File: config.mk
export PLATFORM = asap7
export DESIGN_NAME = piso_tx_ctrl
export DESIGN_NICKNAME = d
export VERILOG_FILES = /design/src/rtl/piso_tx_ctrl_pkg.sv /design/src/rtl/piso_shift_en.sv /design/src/rtl/piso_tx_ctrl.sv
export SDC_FILE = /design/constraint.sdc
export NUM_CORES = 1
export LEC_CHECK = 0
export BUFFER_PORTS_ARGS = -buffer_cell BUFx2_ASAP7_75t_R
export CORE_UTILIZATION = 45
export CORNER = BC
export CTS_BUF_LIST = BUFx16f_ASAP7_75t_R
export CTS_CLUSTER_DIAMETER = 20
export DETAILED_ROUTE_END_ITERATION = 7
export PLACE_DENSITY = 0.69
export SLEW_MARGIN = 20
export SYNTH_ARGS = -nofsm -noshare
export SYNTH_HDL_FRONTEND = slang
export SYNTH_HIERARCHICAL = 1
export SYNTH_MINIMUM_KEEP_SIZE = 0
export SYNTH_SLANG_ARGS = --single-unit
export TNS_END_PERCENT = 50
File: constraint.sdc
# times in ps, capacitances in fF
create_clock -name clk -period 170 [get_ports clk]
set_input_delay 0 -clock clk [delete_from_list [all_inputs] [get_ports clk]]
set_output_delay 0 -clock clk [all_outputs]
set_load 2 [all_outputs]
File: src/rtl/piso_tx_ctrl_pkg.sv
// Shared definitions for the serial transmit controller: state encoding,
// counter-width helper and the internal serial output bundle.
package piso_tx_ctrl_pkg;

    localparam logic [1:0] ST_IDLE  = 2'd0;
    localparam logic [1:0] ST_SHIFT = 2'd1;
    localparam logic [1:0] ST_GAP   = 2'd2;

    // Width of a counter running 0..n-1; never below one bit so n<=1 still builds.
    function automatic int cnt_w(input int n);
        return (n <= 2) ? 1 : $clog2(n);
    endfunction

    typedef struct packed {
        logic data;
        logic valid;
    } ser_t;

endpackage

File: src/rtl/piso_shift_en.sv
// WIDTH-bit parallel-in/serial-out register: load has priority over shift,
// shifting moves toward bit 0 and fills with zero.
module piso_shift_en
    import piso_tx_ctrl_pkg::*;
#(
    parameter int WIDTH = 6
) (
    input  logic             clk,
    input  logic             clear_n,
    input  logic             load,
    input  logic             shift_en,
    input  logic [WIDTH-1:0] load_data,
    output logic             lsb
);

    logic [WIDTH-1:0] shreg;

    always_ff @(posedge clk) begin
        if (!clear_n) begin
            shreg <= '0;
        end else if (load) begin
            shreg <= load_data;
        end else if (shift_en) begin
            shreg <= {1'b0, shreg[WIDTH-1:1]};
        end
    end

    assign lsb = shreg[0];

endmodule

File: src/rtl/piso_tx_ctrl.sv
// Serial transmit controller: accepts a word on valid/ready, sends it LSB
// first with DIV clocks per bit, then idles GAP_BITS bit-times before re-arming.
module piso_tx_ctrl
    import piso_tx_ctrl_pkg::*;
#(
    parameter int WIDTH    = 6,
    parameter int DIV      = 4,
    parameter int GAP_BITS = 1
) (
    input  logic             clk,
    input  logic             clear_n,
    input  logic [WIDTH-1:0] data_in,
    input  logic             data_valid,
    output logic             data_ready,
    output logic             serial_out,
    output logic             serial_valid,
    output logic             busy,
    output logic             frame_done
);

    localparam int GAP_CLKS = GAP_BITS * DIV;
    localparam int DW       = cnt_w(DIV);
    localparam int BW       = cnt_w(WIDTH);
    localparam int GW       = cnt_w(GAP_CLKS);

    localparam logic [DW-1:0] DIV_LAST = DW'(DIV - 1);
    localparam logic [BW-1:0] BIT_LAST = BW'(WIDTH - 1);
    localparam logic [GW-1:0] GAP_LAST = GW'((GAP_CLKS > 0) ? GAP_CLKS - 1 : 0);
    localparam logic [DW-1:0] DIV_ONE  = DW'(1);
    localparam logic [BW-1:0] BIT_ONE  = BW'(1);
    localparam logic [GW-1:0] GAP_ONE  = GW'(1);

    logic [1:0]    state;
    logic [DW-1:0] div_cnt;
    logic [BW-1:0] bit_cnt;
    logic [GW-1:0] gap_cnt;
    logic          accept;
    logic          div_last;
    logic          bit_last;
    logic          gap_last;
    logic          shift_en;
    logic          shreg_lsb;
    ser_t          ser;

    assign data_ready = (state == ST_IDLE);
    assign accept     = data_valid && data_ready;
    assign div_last   = (div_cnt == DIV_LAST);
    assign bit_last   = (bit_cnt == BIT_LAST);
    assign gap_last   = (gap_cnt == GAP_LAST);
    // The last bit is never shifted out: the state change itself ends the frame.
    assign shift_en   = (state == ST_SHIFT) && div_last && !bit_last;

    piso_shift_en #(
        .WIDTH(WIDTH)
    ) u_shreg (
        .clk      (clk),
        .clear_n  (clear_n),
        .load     (accept),
        .shift_en (shift_en),
        .load_data(data_in),
        .lsb      (shreg_lsb)
    );

    always_ff @(posedge clk) begin
        if (!clear_n) begin
            state      <= ST_IDLE;
            div_cnt    <= '0;
            bit_cnt    <= '0;
            gap_cnt    <= '0;
            frame_done <= 1'b0;
        end else begin
            frame_done <= 1'b0;
            case (state)
                ST_IDLE: begin
                    if (accept) begin
                        state   <= ST_SHIFT;
                        div_cnt <= '0;
                        bit_cnt <= '0;
                    end
                end
                ST_SHIFT: begin
                    if (div_last) begin
                        div_cnt <= '0;
                        if (bit_last) begin
                            if (GAP_CLKS == 0) begin
                                state      <= ST_IDLE;
                                frame_done <= 1'b1;
                            end else begin
                                state   <= ST_GAP;
                                gap_cnt <= '0;
                            end
                        end else begin
                            bit_cnt <= bit_cnt + BIT_ONE;
                        end
                    end else begin
                        div_cnt <= div_cnt + DIV_ONE;
                    end
                end
                ST_GAP: begin
                    if (gap_last) begin
                        state      <= ST_IDLE;
                        gap_cnt    <= '0;
                        frame_done <= 1'b1;
                    end else begin
                        gap_cnt <= gap_cnt + GAP_ONE;
                    end
                end
                default: state <= ST_IDLE;
            endcase
        end
    end

    assign ser.valid    = (state == ST_SHIFT);
    assign ser.data     = ser.valid && shreg_lsb;
    assign serial_out   = ser.data;
    assign serial_valid = ser.valid;
    assign busy         = (state == ST_SHIFT) || (state == ST_GAP);

endmodule

Word-level counts from Yosys, hierarchy flattened
Index checks and enable logic that the tools add are counted.
{ "classes": {"bitwise_logic": 0, "order_cmp": 0, "n_addsub": 3, "n_mul": 0, "div_mod_pow": 0, "eq_ne": 10, "n_reduce_logical": 15, "shift": 0, "mux": 19} }
{ "ops": {"columns": ["operator", "count"], "rows": [
  ["2-to-1 mux 2 bit", 9],
  ["2-to-1 mux 6 bit", 2],
  ["2-to-1 mux 3 bit", 3],
  ["one-hot mux 2 bit (2 select lines)", 2],
  ["AND reduction 4 bit", 2],
  ["== test 2 bit, second input constant", 3],
  ["inequality test 2 x 1 -> 1 bit, second input constant", 3],
  ["one-hot mux 2 bit (3 select lines)", 1],
  ["one-hot mux 3 bit (2 select lines)", 1],
  ["nonzero test 2 bit", 3],
  ["adder 2 x 1 -> 2 bit, second input constant", 2],
  ["logical AND 1 bit", 4],
  ["inequality test 2 bit, second input constant", 2],
  ["AND reduction 2 bit", 2],
  ["adder 3 x 1 -> 3 bit, second input constant", 1],
  ["== test 3 bit, second input constant", 1],
  ["AND reduction 3 bit", 1],
  ["== test 2 x 1 -> 1 bit, second input constant", 1],
  ["zero test 2 bit", 1],
  ["zero test 1 bit", 1],
  ["logical OR 1 bit", 1],
  ["2-to-1 mux 1 bit", 1]
]} }
{ "totals": {"inputBits": 9, "mem_bits_ro": 0, "reg_bits": 16, "ram_bits": 0, "wordCells": 53, "n_memories": 0, "output_inout_bits": 5, "latch_bits": 0} }

Depth between registers and ports, before layout
Gate-level depths: netlist of the first run.
{ "depth": {"word_depth": 5, "mapped_depth": 7, "ltp_nobuf": 6} }

Modules after synthesis
The synthesis of the first run kept the hierarchy.
{ "by_module_without_submodules": {"columns": ["mod", "n_inst", "cells_each", "seq_area_each_um2", "area_each_um2"], "rows": [
  ["piso_tx_ctrl", 1, 72, 2.916, 8.879],
  ["piso_shift_en", 1, 37, 1.750, 4.403]
]} }

Worst setup path after synthesis of the first run
OpenSTA, ideal clock, no wires.
{ "synth_timing": {"kind": "reg2reg", "from": "register bit_cnt[1]", "to": "register u_shreg.shreg[0]", "stages_incl_launch_ff": 8, "slack_ps": -2.2, "path_buffers": 1, "t_arrival_ps": 157.2, "setup_time_ps": 15.0, "synth_period_minus_slack_ps": 172.2, "t_required_ps": 155.0, "cell_sequence": "DFFHQNx1 INVx2 OR3x1 AND3x1 BUFx6f NAND2x1 OA211x2 OA21x2"} }
{ "synth_via": {"elab_chain_len": 4} }
{ "synth_rtl": {"columns": ["item", "line_no", "text"], "rows": [
  ["from (decl)", "piso_tx_ctrl.sv:35", "logic [BW-1:0] bit_cnt;"],
  ["from (signal assigned)", "piso_tx_ctrl.sv:93", "bit_cnt <= bit_cnt + BIT_ONE;"],
  ["== test 3 bit", "piso_tx_ctrl.sv:48", "assign bit_last = (bit_cnt == BIT_LAST);"],
  ["zero test 1 bit", "piso_tx_ctrl.sv:51", "assign shift_en = (state == ST_SHIFT) && div_last && !bit_last;"],
  ["logical AND 1 bit", "piso_tx_ctrl.sv:51", null],
  ["net shift_en", "piso_tx_ctrl.sv:41", "logic shift_en;"],
  ["nonzero test 2 bit (no line)", null, null],
  ["to (signal assigned)", "piso_shift_en.sv:22", "shreg <= load_data;"],
  ["to (signal assigned)", "piso_shift_en.sv:24", "shreg <= {1'b0, shreg[WIDTH-1:1]};"],
  ["to (decl)", "piso_shift_en.sv:16", "logic [WIDTH-1:0] shreg;"]
]} }
The timed path passes the listed nets, and every way through them passes these cells.
A chain may end at the register's enable or synchronous reset.

Worst setup path after layout of the first run
{ "layout_timing": {"from": "register state[0]", "to": "register u_shreg.shreg[3]"} }
{ "layout_via": {"elab_chain_len": 4, "word_cells_on_any_way": 7, "classes_between": "1 x eq/ne; 1 x mux; 5 x reduce/logical"} }
{ "layout_rtl": {"columns": ["item", "line_no", "text"], "rows": [
  ["from (decl)", "piso_tx_ctrl.sv:33", "logic [1:0] state;"],
  ["from (signal assigned)", "piso_tx_ctrl.sv:66", "state <= ST_IDLE;"],
  ["from (signal assigned)", "piso_tx_ctrl.sv:76", "state <= ST_SHIFT;"],
  ["from (signal assigned)", "piso_tx_ctrl.sv:86", "state <= ST_IDLE;"],
  ["== test 2 x 1 -> 1 bit", "piso_tx_ctrl.sv:51", null],
  ["logical AND 1 bit (2 in a row)", "piso_tx_ctrl.sv:51", null],
  ["net shift_en", "piso_tx_ctrl.sv:41", null],
  ["nonzero test 2 bit (no line)", null, null]
]} }
The timed path passes the listed nets, and every way through them passes these cells.

==> summary.txt, run 1 <==
Clock tree
  • Clock tree sinks: 16
  • Post-CTS Setup Bufs: 0
  • Cts bufs inserted: 3
  • Clock transition at path regs: 8 ps
  • Clock buffer depth: 2
  • H-tree Lvls: 1
  • Worst skew pair latency: roughly 28 ps
  • CTS tree: done
  • CTS Root Cell: BUFx16f
  • Post-CTS sizing: 0

Finish
  • Register area: 4.67 µm²
  • Syn-to-layout area delta: 29.5%
  • Multi-input logic area: 7.46 µm²
  • Share of cells above drive strength 1: 0.489
  • Ant. Diodes: 0
  • Non-filler cells in the finished layout: 175
  • Fillers: roughly 160
  • Net count reported at finish: 147

Worst setup path
  • CP startpoint kind: register
  • R2r setup slk: 10 ps
  • Cells on worst reg2reg path: 7
  • Crit path kind: register to register
  • Worst r2r src: state[0]$_SDFFE_PN0P_
  • Worst-path fanout max: 10
  • Critical Path RT: 193 ps
  • CP Capture Type: register
  • Reg2reg end: u_shreg/shreg[3]$_SDFFE_PN0P_
  • Crit path DAT: 184 ps

Place
  • Dpl ws: 9.62 ps
  • Dpl cells: 166
  • DP Wirelength: roughly 180 µm
  • Final Wtd Congestion: 0.477
  • Port buffer count: 13

Die
  • Core area: roughly 28 µm²
  • Core Rows: 19
  • Die Wd: between 7 and 8 µm
  • Initial core utilization: 0.479
  • Ports: 14
  • Full die area: 55.2 µm²
  • Die height: about 7.4 µm

Synthesis
  • Adder-Cell Fraction of Synth Area: 0
  • Synth area leader: DFFHQNx1
  • Mean post-synth cell area: ~0.12 µm²
  • Gate Count Post-Synth: 109
  • Top post-synthesis cells by area: DFFHQNx1, OA21x2, NOR2x1, OA211x2, AND3x1
  • Yosys warning count: 33
  • Unique masters post-synth: 23
  • Main combinational cell family by area after synthesis: simple AND/OR/NAND/NOR gates
  • Sequential area share after synthesis: 0.351
  • XOR/XNOR Fraction of Synth Area: 0.0362
  • #FFs+latches synth: 16
  • Fraction of the mapped netlist area in simple logic gates: 0.289
  • Cell Area, Synth: 13.3 µm²
  • Synth cell count leaders: DFFHQNx1, INVx1, OA21x2
  • Most frequent cell after synthesis: DFFHQNx1
  • Post-synth top flop: DFFHQNx1
  • Share of the synthesized area in the top cell type: 0.351
  • Post-synthesis async set-or-reset flop share: 0
  • Compound-Gate Fraction of Synth Area: 0.237
  • Syn nets: ~120

Power and ir drop
  • Cell Pwr Density: 25500 nW/µm²
  • P_leak: 12.1 nW
  • Worst VDD drop: 14.1 mV

STA
  • Hold Fails Final Rpt: 1
  • RSZ-0062 raised after global routing: false
  • Tmin final: 160 ps
  • Least-Margin Pin Slew: 42.9 ps
  • Final setup fails: 0
  • Final setup TNS: 0 ps
  • WHS: -0.0703 ps
  • Period utilization: 0.942
  • Slew HR: 0.866
  • Worst Slack Setup Final: 9.83 ps
  • Fmax: 6.24 GHz
  • Max-slew violation count: 0
  • Clock Skew: between 1 and 1.5 ps

GRT
  • GR Util All Layers: 0.0553
  • Largest net degree at the start of global routing: 17
  • First-pass GRT wire length: between 400 and 500 µm
  • Vias in the first global route: 981
  • Overflow after GRT: 0

Routing
  • DR vias: 1000
  • Via density: 5.71
  • Initial DRC count: 29
  • DRC: 0
  • Post-DRT Antenna Nets: 0
  • First-pass detailed-route iteration total: 2
  • Routed len/inst: 1.35 µm
  • Final wirelength: between 200 and 250 µm

Min path
  • Worst hold start: data_in[0]
  • Min-Delay Path Class: primary input to register
  • Hold Path End: u_shreg/shreg[0]$_SDFFE_PN0P_
  • Hold path depth: 3

Job
  • Max Cap Violations: 0

Status
  • Failing checks: negative hold slack
  • Status: complete, but fails checks
==> where the power goes <==
| group | internal (W) | switching, W | leakage (nW) |
|---|---|---|---|
| Sequential | 0.000151 | 0.00000432 | 2.62 |
| Combinational | 0.0000309 | 0.0000259 | 8.43 |
| Clock | 0.000163 | 0.0000640 | 1.01 |
| Total | 0.000344 | 0.0000942 | 12.1 |
==> critical path, stage by stage, from the launching register on <==
cell and delay (ps):
DFFHQNx1 39, INVx2 9, AND2x4 17, AND3x1 22, BUFx6f 18, NAND2x1 6, OA211x2 25, OA21x2 17
==> per-layer routing <==
| layer | up-vias | global-route usage | part of all wire | routed length [µm] |
|---|---|---|---|---|
| M5 | 0 | 0.0281 | 0.051 | 12 |
| M3 | 40 | 0.103 | 0.46 | 109 |
| M2 | 521 | 0.125 | 0.42 | 100 |
| M6 | 0 | 0 | 0 | 0 |
| M7 | - | 0 | 0 | 0 |
| M4 | 13 | 0.0152 | 0.059 | 14 |
| M1 | 426 | - | - | - |
==> placed cells by master (no fill, tap or decap), types with 6 or more instances in the layout <==
cell	synthesis	layout
OA211x2	7	7
NOR2x1	10	10
AND3x1	8	8
BUFx3	1	9
DFFHQNx1	16	16
AO21x1	7	7
BUFx2	1	18
INVx1	12	12
OA21x2	12	12
AND2x2	6	6
==> flip-flops by register name, summed over array words and instances, names as in the netlist <==
signal,flops
bit_cnt,3
state,2
u_shreg/shreg,6
div_cnt,2
gap_cnt,2
frame_done,1
==> cell families (layout without fill, tap and decap cells) <==
logic type	Yosys count	in the layout
AND/OR/NAND/NOR	41	41
AO/OA/AOI/OAI	30	30
XOR/XNOR	3	3
buffers and inverters	19	47
flip-flops	16	16
==> stage by stage <==
stage          utilization  area, µm²  power, W
3_5_place_dp         0.571       15.8  0.000213
4_1_cts              0.621       17.2  0.000441
3_3_place_gp         0.571       15.8  0.000212
2_1_floorplan            -       13.3  0.000198
6_report             0.621       17.2  0.000439
5_1_grt              0.621       17.2  0.000448
==> worst max path at each step <==
| stage | endpoint | depth (start not counted) | start |
|---|---|---|---|
| 2_1_floorplan | u_shreg/shreg[0]$_SDFFE_PN0P_ | 7 | bit_cnt[1]$_SDFFE_PN0P_ |
| 3_3_place_gp | u_shreg/shreg[3]$_SDFFE_PN0P_ | 7 | bit_cnt[1]$_SDFFE_PN0P_ |
| 3_5_place_dp | u_shreg/shreg[0]$_SDFFE_PN0P_ | 7 | bit_cnt[1]$_SDFFE_PN0P_ |
| 4_1_cts | u_shreg/shreg[0]$_SDFFE_PN0P_ | 7 | state[0]$_SDFFE_PN0P_ |
| 5_1_grt | u_shreg/shreg[3]$_SDFFE_PN0P_ | 7 | state[0]$_SDFFE_PN0P_ |
| 6_report | u_shreg/shreg[3]$_SDFFE_PN0P_ | 7 | state[0]$_SDFFE_PN0P_ |
==> area by class of cell <==
class                      count  area share
timing repair buffer          28       0.131
sequential                    16       0.271
tap                           38      0.0644
clock buffer                   3      0.0559
clock inverter                 1     0.00339
multi-input combinational     74       0.434
inverter                      15      0.0407
==> timing repair <==
item | in CTS | in global routing
setup endpoints to repair | 0 | 0
endpoints found under the hold margin | 5 | 0
hold buffers | 5 | 0
Note: power is estimated with default switching activity, not from simulation.
==> inputs of run 2 (changes only) <==
--- a/config.mk
+++ b/config.mk
@@ -8,7 +8,6 @@
 export BUFFER_PORTS_ARGS = -buffer_cell BUFx2_ASAP7_75t_R
 export CORE_UTILIZATION = 45
 export CORNER = BC
-export CTS_BUF_LIST = BUFx16f_ASAP7_75t_R
 export CTS_CLUSTER_DIAMETER = 20
 export DETAILED_ROUTE_END_ITERATION = 7
 export PLACE_DENSITY = 0.69
==> summary.txt, run 2 (synthesis gave the netlist of run 1 again) <==
Routing
  • DR vias: 1030 (+3.0%)
  • Via density: 5.69 (-0.41%)
  • Final wirelength: 241 µm (+1.7%)
  • First-pass detailed-route iteration total: 2 (unchanged)
  • Post-DRT Antenna Nets: 0 (unchanged)
  • Initial DRC count: 35 (+21%)
  • Routed len/inst: 1.33 µm (-1.7%)
  • DRC: 0 (unchanged)

Worst setup path
  • CP Capture Type: register
  • Buf+Inv Stages, Crit Path: 3 (+1)
  • Crit path DAT: 192 ps (+9 ps)
  • Cells on worst reg2reg path: 6 (-1)
  • CP delay by family, top: buffers and inverters
  • Reg2reg end: u_shreg/shreg[5]$_SDFFE_PN0P_
  • Critical Path RT: 197 ps (+3 ps)
  • Crit path kind: register to register
  • CP max stage delay: 44 ps (+5 ps)
  • CP startpoint kind: register
  • R2r setup slk: 4 ps (-5 ps)
  • Worst-path fanout max: 11 (+1)
  • Crit-path cells: BUFx3, AND3x1, BUFx3, AND2x2, OA21x2, BUFx2
  • Top cell by count, worst path: BUFx3
  • Slowest cell on crit path: DFFHQNx1
  • Worst r2r src: state[0]$_SDFFE_PN0P_

STA
  • Max-slew violation count: 0 (unchanged)
  • Period utilization: 0.974 (+0.0320)
  • Tmin final: 166 ps (+5.44 ps)
  • Worst Slack Setup Final: 4.39 ps (-5.44 ps)
  • Least-Margin Pin Slew: 42.9 ps (+0.0398 ps)
  • Final setup fails: 0 (unchanged)
  • Final setup TNS: 0 ps (unchanged)
  • Clock Skew: 2.27 ps (+0.935 ps)
  • Slew HR: 0.866 (about the same)
  • RSZ-0062 raised after global routing: false
  • Fmax: 6.04 GHz (-3.3%)
  • Hold Fails Final Rpt: 0 (-1)

Place
  • Final Wtd Congestion: 0.477 (unchanged)
  • Port buffer count: 13 (unchanged)
  • Dpl ws: 9.62 ps (unchanged)
  • DP Wirelength: 178 µm (unchanged)

Finish
  • Net count reported at finish: 153 (+4.1%)
  • Share of cells above drive strength 1: 0.510 (+0.0214)
  • Max reg flops: 6 (unchanged)
  • Most frequent cells in the layout: BUFx2, DFFHQNx1, INVx1, OA21x2, NOR2x1
  • Reg with most FFs: u_shreg/shreg
  • Ant. Diodes: 0 (unchanged)
  • Top flop regs: u_shreg/shreg x6, bit_cnt x3
  • Most common library cell in the layout ignoring fill and taps: BUFx2
  • Syn-to-layout area delta: 27.7%

Clock tree
  • Post-CTS sizing: 0 (unchanged)
  • Clock transition at path regs: 22 ps (+14 ps)
  • CTS Root Cell: BUFx2
  • Clock buffer depth: 2 (unchanged)
  • Post-CTS Setup Bufs: 0 (unchanged)
  • H-tree Lvls: 1 (unchanged)
  • CTS tree: done
  • Hold-fix buffers, CTS: 11 (+6)
  • Clock tree sinks: 16 (unchanged)
  • Cts bufs inserted: 3 (unchanged)
  • Worst skew pair latency: 33 ps (+4 ps)

Power and ir drop
  • Cell Pwr Density: 17600 nW/µm² (-31%)
  • Worst VDD drop: 6.99 mV (-51%)
  • Post-layout power: 0.000299 W (-32%)
  • P_leak: 11.5 nW (-4.3%)

GRT
  • Vias in the first global route: 997 (+1.6%)
  • GR Util All Layers: 0.0574 (+0.00203)
  • Overflow after GRT: 0 (unchanged)
  • Largest net degree at the start of global routing: 17 (unchanged)
  • First-pass GRT wire length: 417 µm (+2.7%)

Die
  • Core Rows: 19 (unchanged)
  • Die Wd: 7.43 µm (unchanged)
  • Core area: 27.7 µm² (unchanged)
  • Full die area: 55.2 µm² (unchanged)
  • Initial core utilization: 0.479 (unchanged)
  • Die height: 7.43 µm (unchanged)
  • Ports: 14 (unchanged)

Min path
  • Hold Path End: div_cnt[1]$_SDFFE_PN0P_
  • Hold path depth: 4 (+1)
  • Min-Delay Path Class: primary input to register
  • Worst hold start: data_valid

Job
  • Max Cap Violations: 0 (unchanged)

Status
  • Status: finished clean
## run 2: worst max-delay path by stage
stage,startpoint,end,depth (start not counted)
floorplan,bit_cnt[1]$_SDFFE_PN0P_,u_shreg/shreg[0]$_SDFFE_PN0P_,7
global placement,bit_cnt[1]$_SDFFE_PN0P_,u_shreg/shreg[3]$_SDFFE_PN0P_,7
detailed placement,bit_cnt[1]$_SDFFE_PN0P_,u_shreg/shreg[0]$_SDFFE_PN0P_,7
CTS,state[0]$_SDFFE_PN0P_,u_shreg/shreg[5]$_SDFFE_PN0P_,6
global route,state[1]$_SDFFE_PN0P_,u_shreg/shreg[5]$_SDFFE_PN0P_,6
finish,state[0]$_SDFFE_PN0P_,u_shreg/shreg[5]$_SDFFE_PN0P_,6
## run 2: layer usage
metal | part of all wire | wire length, µm | track usage
M6 | 0 | 0 | 0
M7 | 0 | 0 | 0
M4 | 0.054 | 13 | 0.0152
M2 | 0.43 | 103 | 0.126
M5 | 0.050 | 12 | 0.0303
M3 | 0.46 | 111 | 0.109
## run 2: final cells by class
| cell class | count | area, µm² |
|---|---|---|
| Fill cell | 159 | 10.7 |
| Multi-Input combinational cell | 74 | 7.46 |
| Sequential cell | 16 | 4.67 |
| Timing Repair Buffer | 34 | 2.68 |
| Tap cell | 38 | 1.11 |
| Inverter | 15 | 0.700 |
| Clock buffer | 4 | 0.335 |
## run 2: power breakdown
part           leakage (nW)  internal (W)  switching [W]
Sequential             2.62      0.000148     0.00000430
Clock                 0.217     0.0000381      0.0000486
Combinational          8.70     0.0000332      0.0000268
## run 2: worst register-to-register path, stage by stage, from the launching register on
cell,delay [ps]
DFFHQNx1,44
BUFx3,24
AND3x1,29
BUFx3,20
AND2x2,15
OA21x2,15
BUFx2,12
## run 2: metrics by stage
stage          instance area, µm²  utilization  hold slack (ps)  instances
6_report                     17.0        0.612             3.49        181
5_1_grt                      17.0        0.612             2.46        181
4_1_cts                      17.0        0.612             2.84        181
3_5_place_dp                 15.8        0.571             23.6        166
3_3_place_gp                 15.8        0.571             23.4        166
2_1_floorplan                13.3            -            0.233        109
==> inputs of run 3 (changes only) <==
--- a/config.mk
+++ b/config.mk
@@ -6,6 +6,7 @@
 export NUM_CORES = 1
 export LEC_CHECK = 0
 export BUFFER_PORTS_ARGS = -buffer_cell BUFx2_ASAP7_75t_R
+export CORE_ASPECT_RATIO = 1.25
 export CORE_UTILIZATION = 45
 export CORNER = BC
 export CTS_CLUSTER_DIAMETER = 20
==> summary.txt, run 3 (synthesis gave the netlist of run 1 again) <==
STA
  • Period utilization: 0.962 (-0.0123)
  • Final setup fails: 0 (unchanged)
  • Least-Margin Pin Slew: 43.2 ps (+0.333 ps)
  • WHS: 3.93 ps (+0.436 ps)
  • Clock Skew: 1.99 ps (-0.277 ps)
  • Max-slew violation count: 0 (unchanged)
  • Tmin final: 164 ps (-2.09 ps)
  • Slew HR: 0.865 (-0.00104)
  • RSZ-0062 raised after global routing: false
  • Fmax: 6.12 GHz (+1.3%)
  • Hold Fails Final Rpt: 0 (unchanged)

Min path
  • Hold Path End: div_cnt[1]$_SDFFE_PN0P_
  • Worst hold start: data_valid
  • Hold path depth: 4 (unchanged)
  • Min-Delay Path Class: primary input to register

Worst setup path
  • CP startpoint kind: register
  • Critical Path RT: 197 ps (about the same)
  • R2r setup slk: 6 ps (+2 ps)
  • Crit path kind: register to register
  • Crit path DAT: 191 ps (-2 ps)
  • Worst r2r src: bit_cnt[1]$_SDFFE_PN0P_
  • Reg2reg end: u_shreg/shreg[5]$_SDFFE_PN0P_
  • CP Capture Type: register
  • Cells on worst reg2reg path: 6 (unchanged)
  • Worst-path fanout max: 6 (-5)

GRT
  • First-pass GRT wire length: 421 µm (+0.96%)
  • M4 usage in global routing: 0.0132 (-0.00199)
  • M2 Use GR: 0.113 (-0.0138)
  • Overflow after GRT: 0 (unchanged)
  • Vias in the first global route: 1056 (+5.9%)
  • Largest net degree at the start of global routing: 17 (unchanged)
  • M3 track demand over resource: 0.127 (+0.0183)
  • Busiest grt layer: M3
  • GR Util All Layers: 0.0589 (+0.00152)

Finish
  • Net count reported at finish: 155 (+1.3%)
  • Ant. Diodes: 0 (unchanged)
  • Reg with most FFs: u_shreg/shreg
  • Multi-input logic area: 7.46 µm² (unchanged)
  • Share of cells above drive strength 1: 0.514 (+0.00340)
  • Final Instance Area: 17.2 µm² (+1.5%)
  • Non-filler cells in the finished layout: 188 (+3.9%)
  • Top flop regs: u_shreg/shreg x6, bit_cnt x3
  • Max reg flops: 6 (unchanged)
  • Syn-to-layout area delta: 29.5%
  • Fillers: 158 (-0.63%)
  • Most frequent cells in the layout: BUFx2, DFFHQNx1, INVx1, OA21x2, BUFx3
  • Register area: 4.67 µm² (unchanged)
  • Most common library cell in the layout ignoring fill and taps: BUFx2

Power and ir drop
  • Sequential group share of total power: 0.536 (+0.026)
  • Worst VDD drop: 5.86 mV (-16%)
  • P_leak: 11.7 nW (+1.7%)
  • Sw power: 0.0000766 W (-3.8%)
  • Clock share of power: 0.245 (-0.045)
  • Cell Pwr Density: 16500 nW/µm² (-6.5%)
  • Internal power: 0.000207 W (-5.6%)
  • Comb power frac: 0.220 (+0.019)
  • Switch share: 0.270 (+0.00364)

Clock tree
  • Clock buffer depth: 2 (unchanged)
  • CTS Root Cell: BUFx2
  • H-tree Lvls: 1 (unchanged)
  • Worst skew pair latency: 32 ps (about the same)
  • Cts bufs inserted: 3 (unchanged)
  • Clock transition at path regs: 21 ps (about the same)
  • Clock tree sinks: 16 (unchanged)
  • Post-CTS Setup Bufs: 0 (unchanged)
  • CTS tree: done

Place
  • Final Wtd Congestion: 0.464 (-2.7%)
  • Dpl cells: 175 (+5.4%)
  • Area post-placement: 16.3 µm² (+2.8%)
  • DP Wirelength: 182 µm (+2.2%)
  • Port buffer count: 13 (unchanged)

Routing
  • First-pass detailed-route iteration total: 3 (+1)
  • DRC: 0 (unchanged)
  • Post-DRT Antenna Nets: 0 (unchanged)
  • Initial DRC count: 25 (-29%)
  • DR vias: 1047 (+1.7%)
  • Via density: 5.57 (-2.1%)
  • Routed len/inst: 1.30 µm (-2.1%)
  • Final wirelength: 245 µm (+1.7%)

Die
  • Full die area: 55.4 µm² (+0.26%)
  • Die Wd: 6.86 µm (-7.7%)
  • Core area: 28.5 µm² (+3.1%)
  • Ports: 14 (unchanged)
  • Die height: 8.07 µm (+8.6%)
  • Core Rows: 22 (+3)
  • Initial core utilization: 0.465 (-0.0142)

Job
  • Max Cap Violations: 0 (unchanged)

Status
  • Status: finished clean
[run 3: cell count changes in the layout (fill, tap and decap cells not counted), sizes merged]
cell / previous run / this run
BUF: 38 / 39
[run 3: worst max path at each step]
stage / endpoint / depth (start not counted) / slack (ps) / start
after floorplan: u_shreg/shreg[0]$_SDFFE_PN0P_ / 7 / -2 / bit_cnt[1]$_SDFFE_PN0P_
after global placement: u_shreg/shreg[5]$_SDFFE_PN0P_ / 6 / 6 / bit_cnt[1]$_SDFFE_PN0P_
after detailed placement: u_shreg/shreg[5]$_SDFFE_PN0P_ / 6 / 2 / bit_cnt[1]$_SDFFE_PN0P_
after CTS: u_shreg/shreg[5]$_SDFFE_PN0P_ / 6 / 6 / bit_cnt[1]$_SDFFE_PN0P_
after global routing: u_shreg/shreg[5]$_SDFFE_PN0P_ / 6 / 1 / bit_cnt[1]$_SDFFE_PN0P_
final: u_shreg/shreg[5]$_SDFFE_PN0P_ / 6 / 6 / bit_cnt[1]$_SDFFE_PN0P_
[run 3: worst max-delay path, cell delays in order (launching register included)]
cell	delay (ps)
DFFHQNx1	44
INVx2	9
OR3x1	22
AND3x1	24
OR3x4	36
INVx1	8
OA21x2	15
[run 3: layout make-up]
cell class	count	share of cell area
multi-input combinational	74	0.434
sequential	16	0.271
timing repair buffer	36	0.167
tap	44	0.0746
inverter	15	0.0407
clock buffer	3	0.0127
[run 3: timing repair]
item                                    in CTS  in global routing
endpoints found under the setup margin       0                  0
hold buffers                                10                  0
resized for setup                            0                  0
hold endpoints to repair                    14                  0
[run 3: per-stage QoR]
step           TNS, ps  utilization  total power (W)  setup WS, ps
2_1_floorplan    -4.40            -         0.000198         -2.20
3_3_place_gp         0        0.569         0.000215          6.23
3_5_place_dp         0        0.569         0.000215          2.05
4_1_cts              0        0.603         0.000285          6.37
5_1_grt              0        0.603         0.000292          1.27
6_report             0        0.603         0.000284          6.48
[run 3: layer usage]
metal  vias up  wire (µm)
M7           -          0
M6           0          0
M1         441          -
M4          11         14
M3          47        126
M5           0         11
M2         548         93
[run 3: power groups by stage]
stage	clock [W]	combinational (W)	sequential, W
floorplan	0	0.0000400	0.000158
global route	0.0000750	0.0000651	0.000152
global placement	0	0.0000570	0.000158
CTS	0.0000706	0.0000625	0.000152
finish	0.0000695	0.0000624	0.000152
detailed placement	0	0.0000574	0.000158
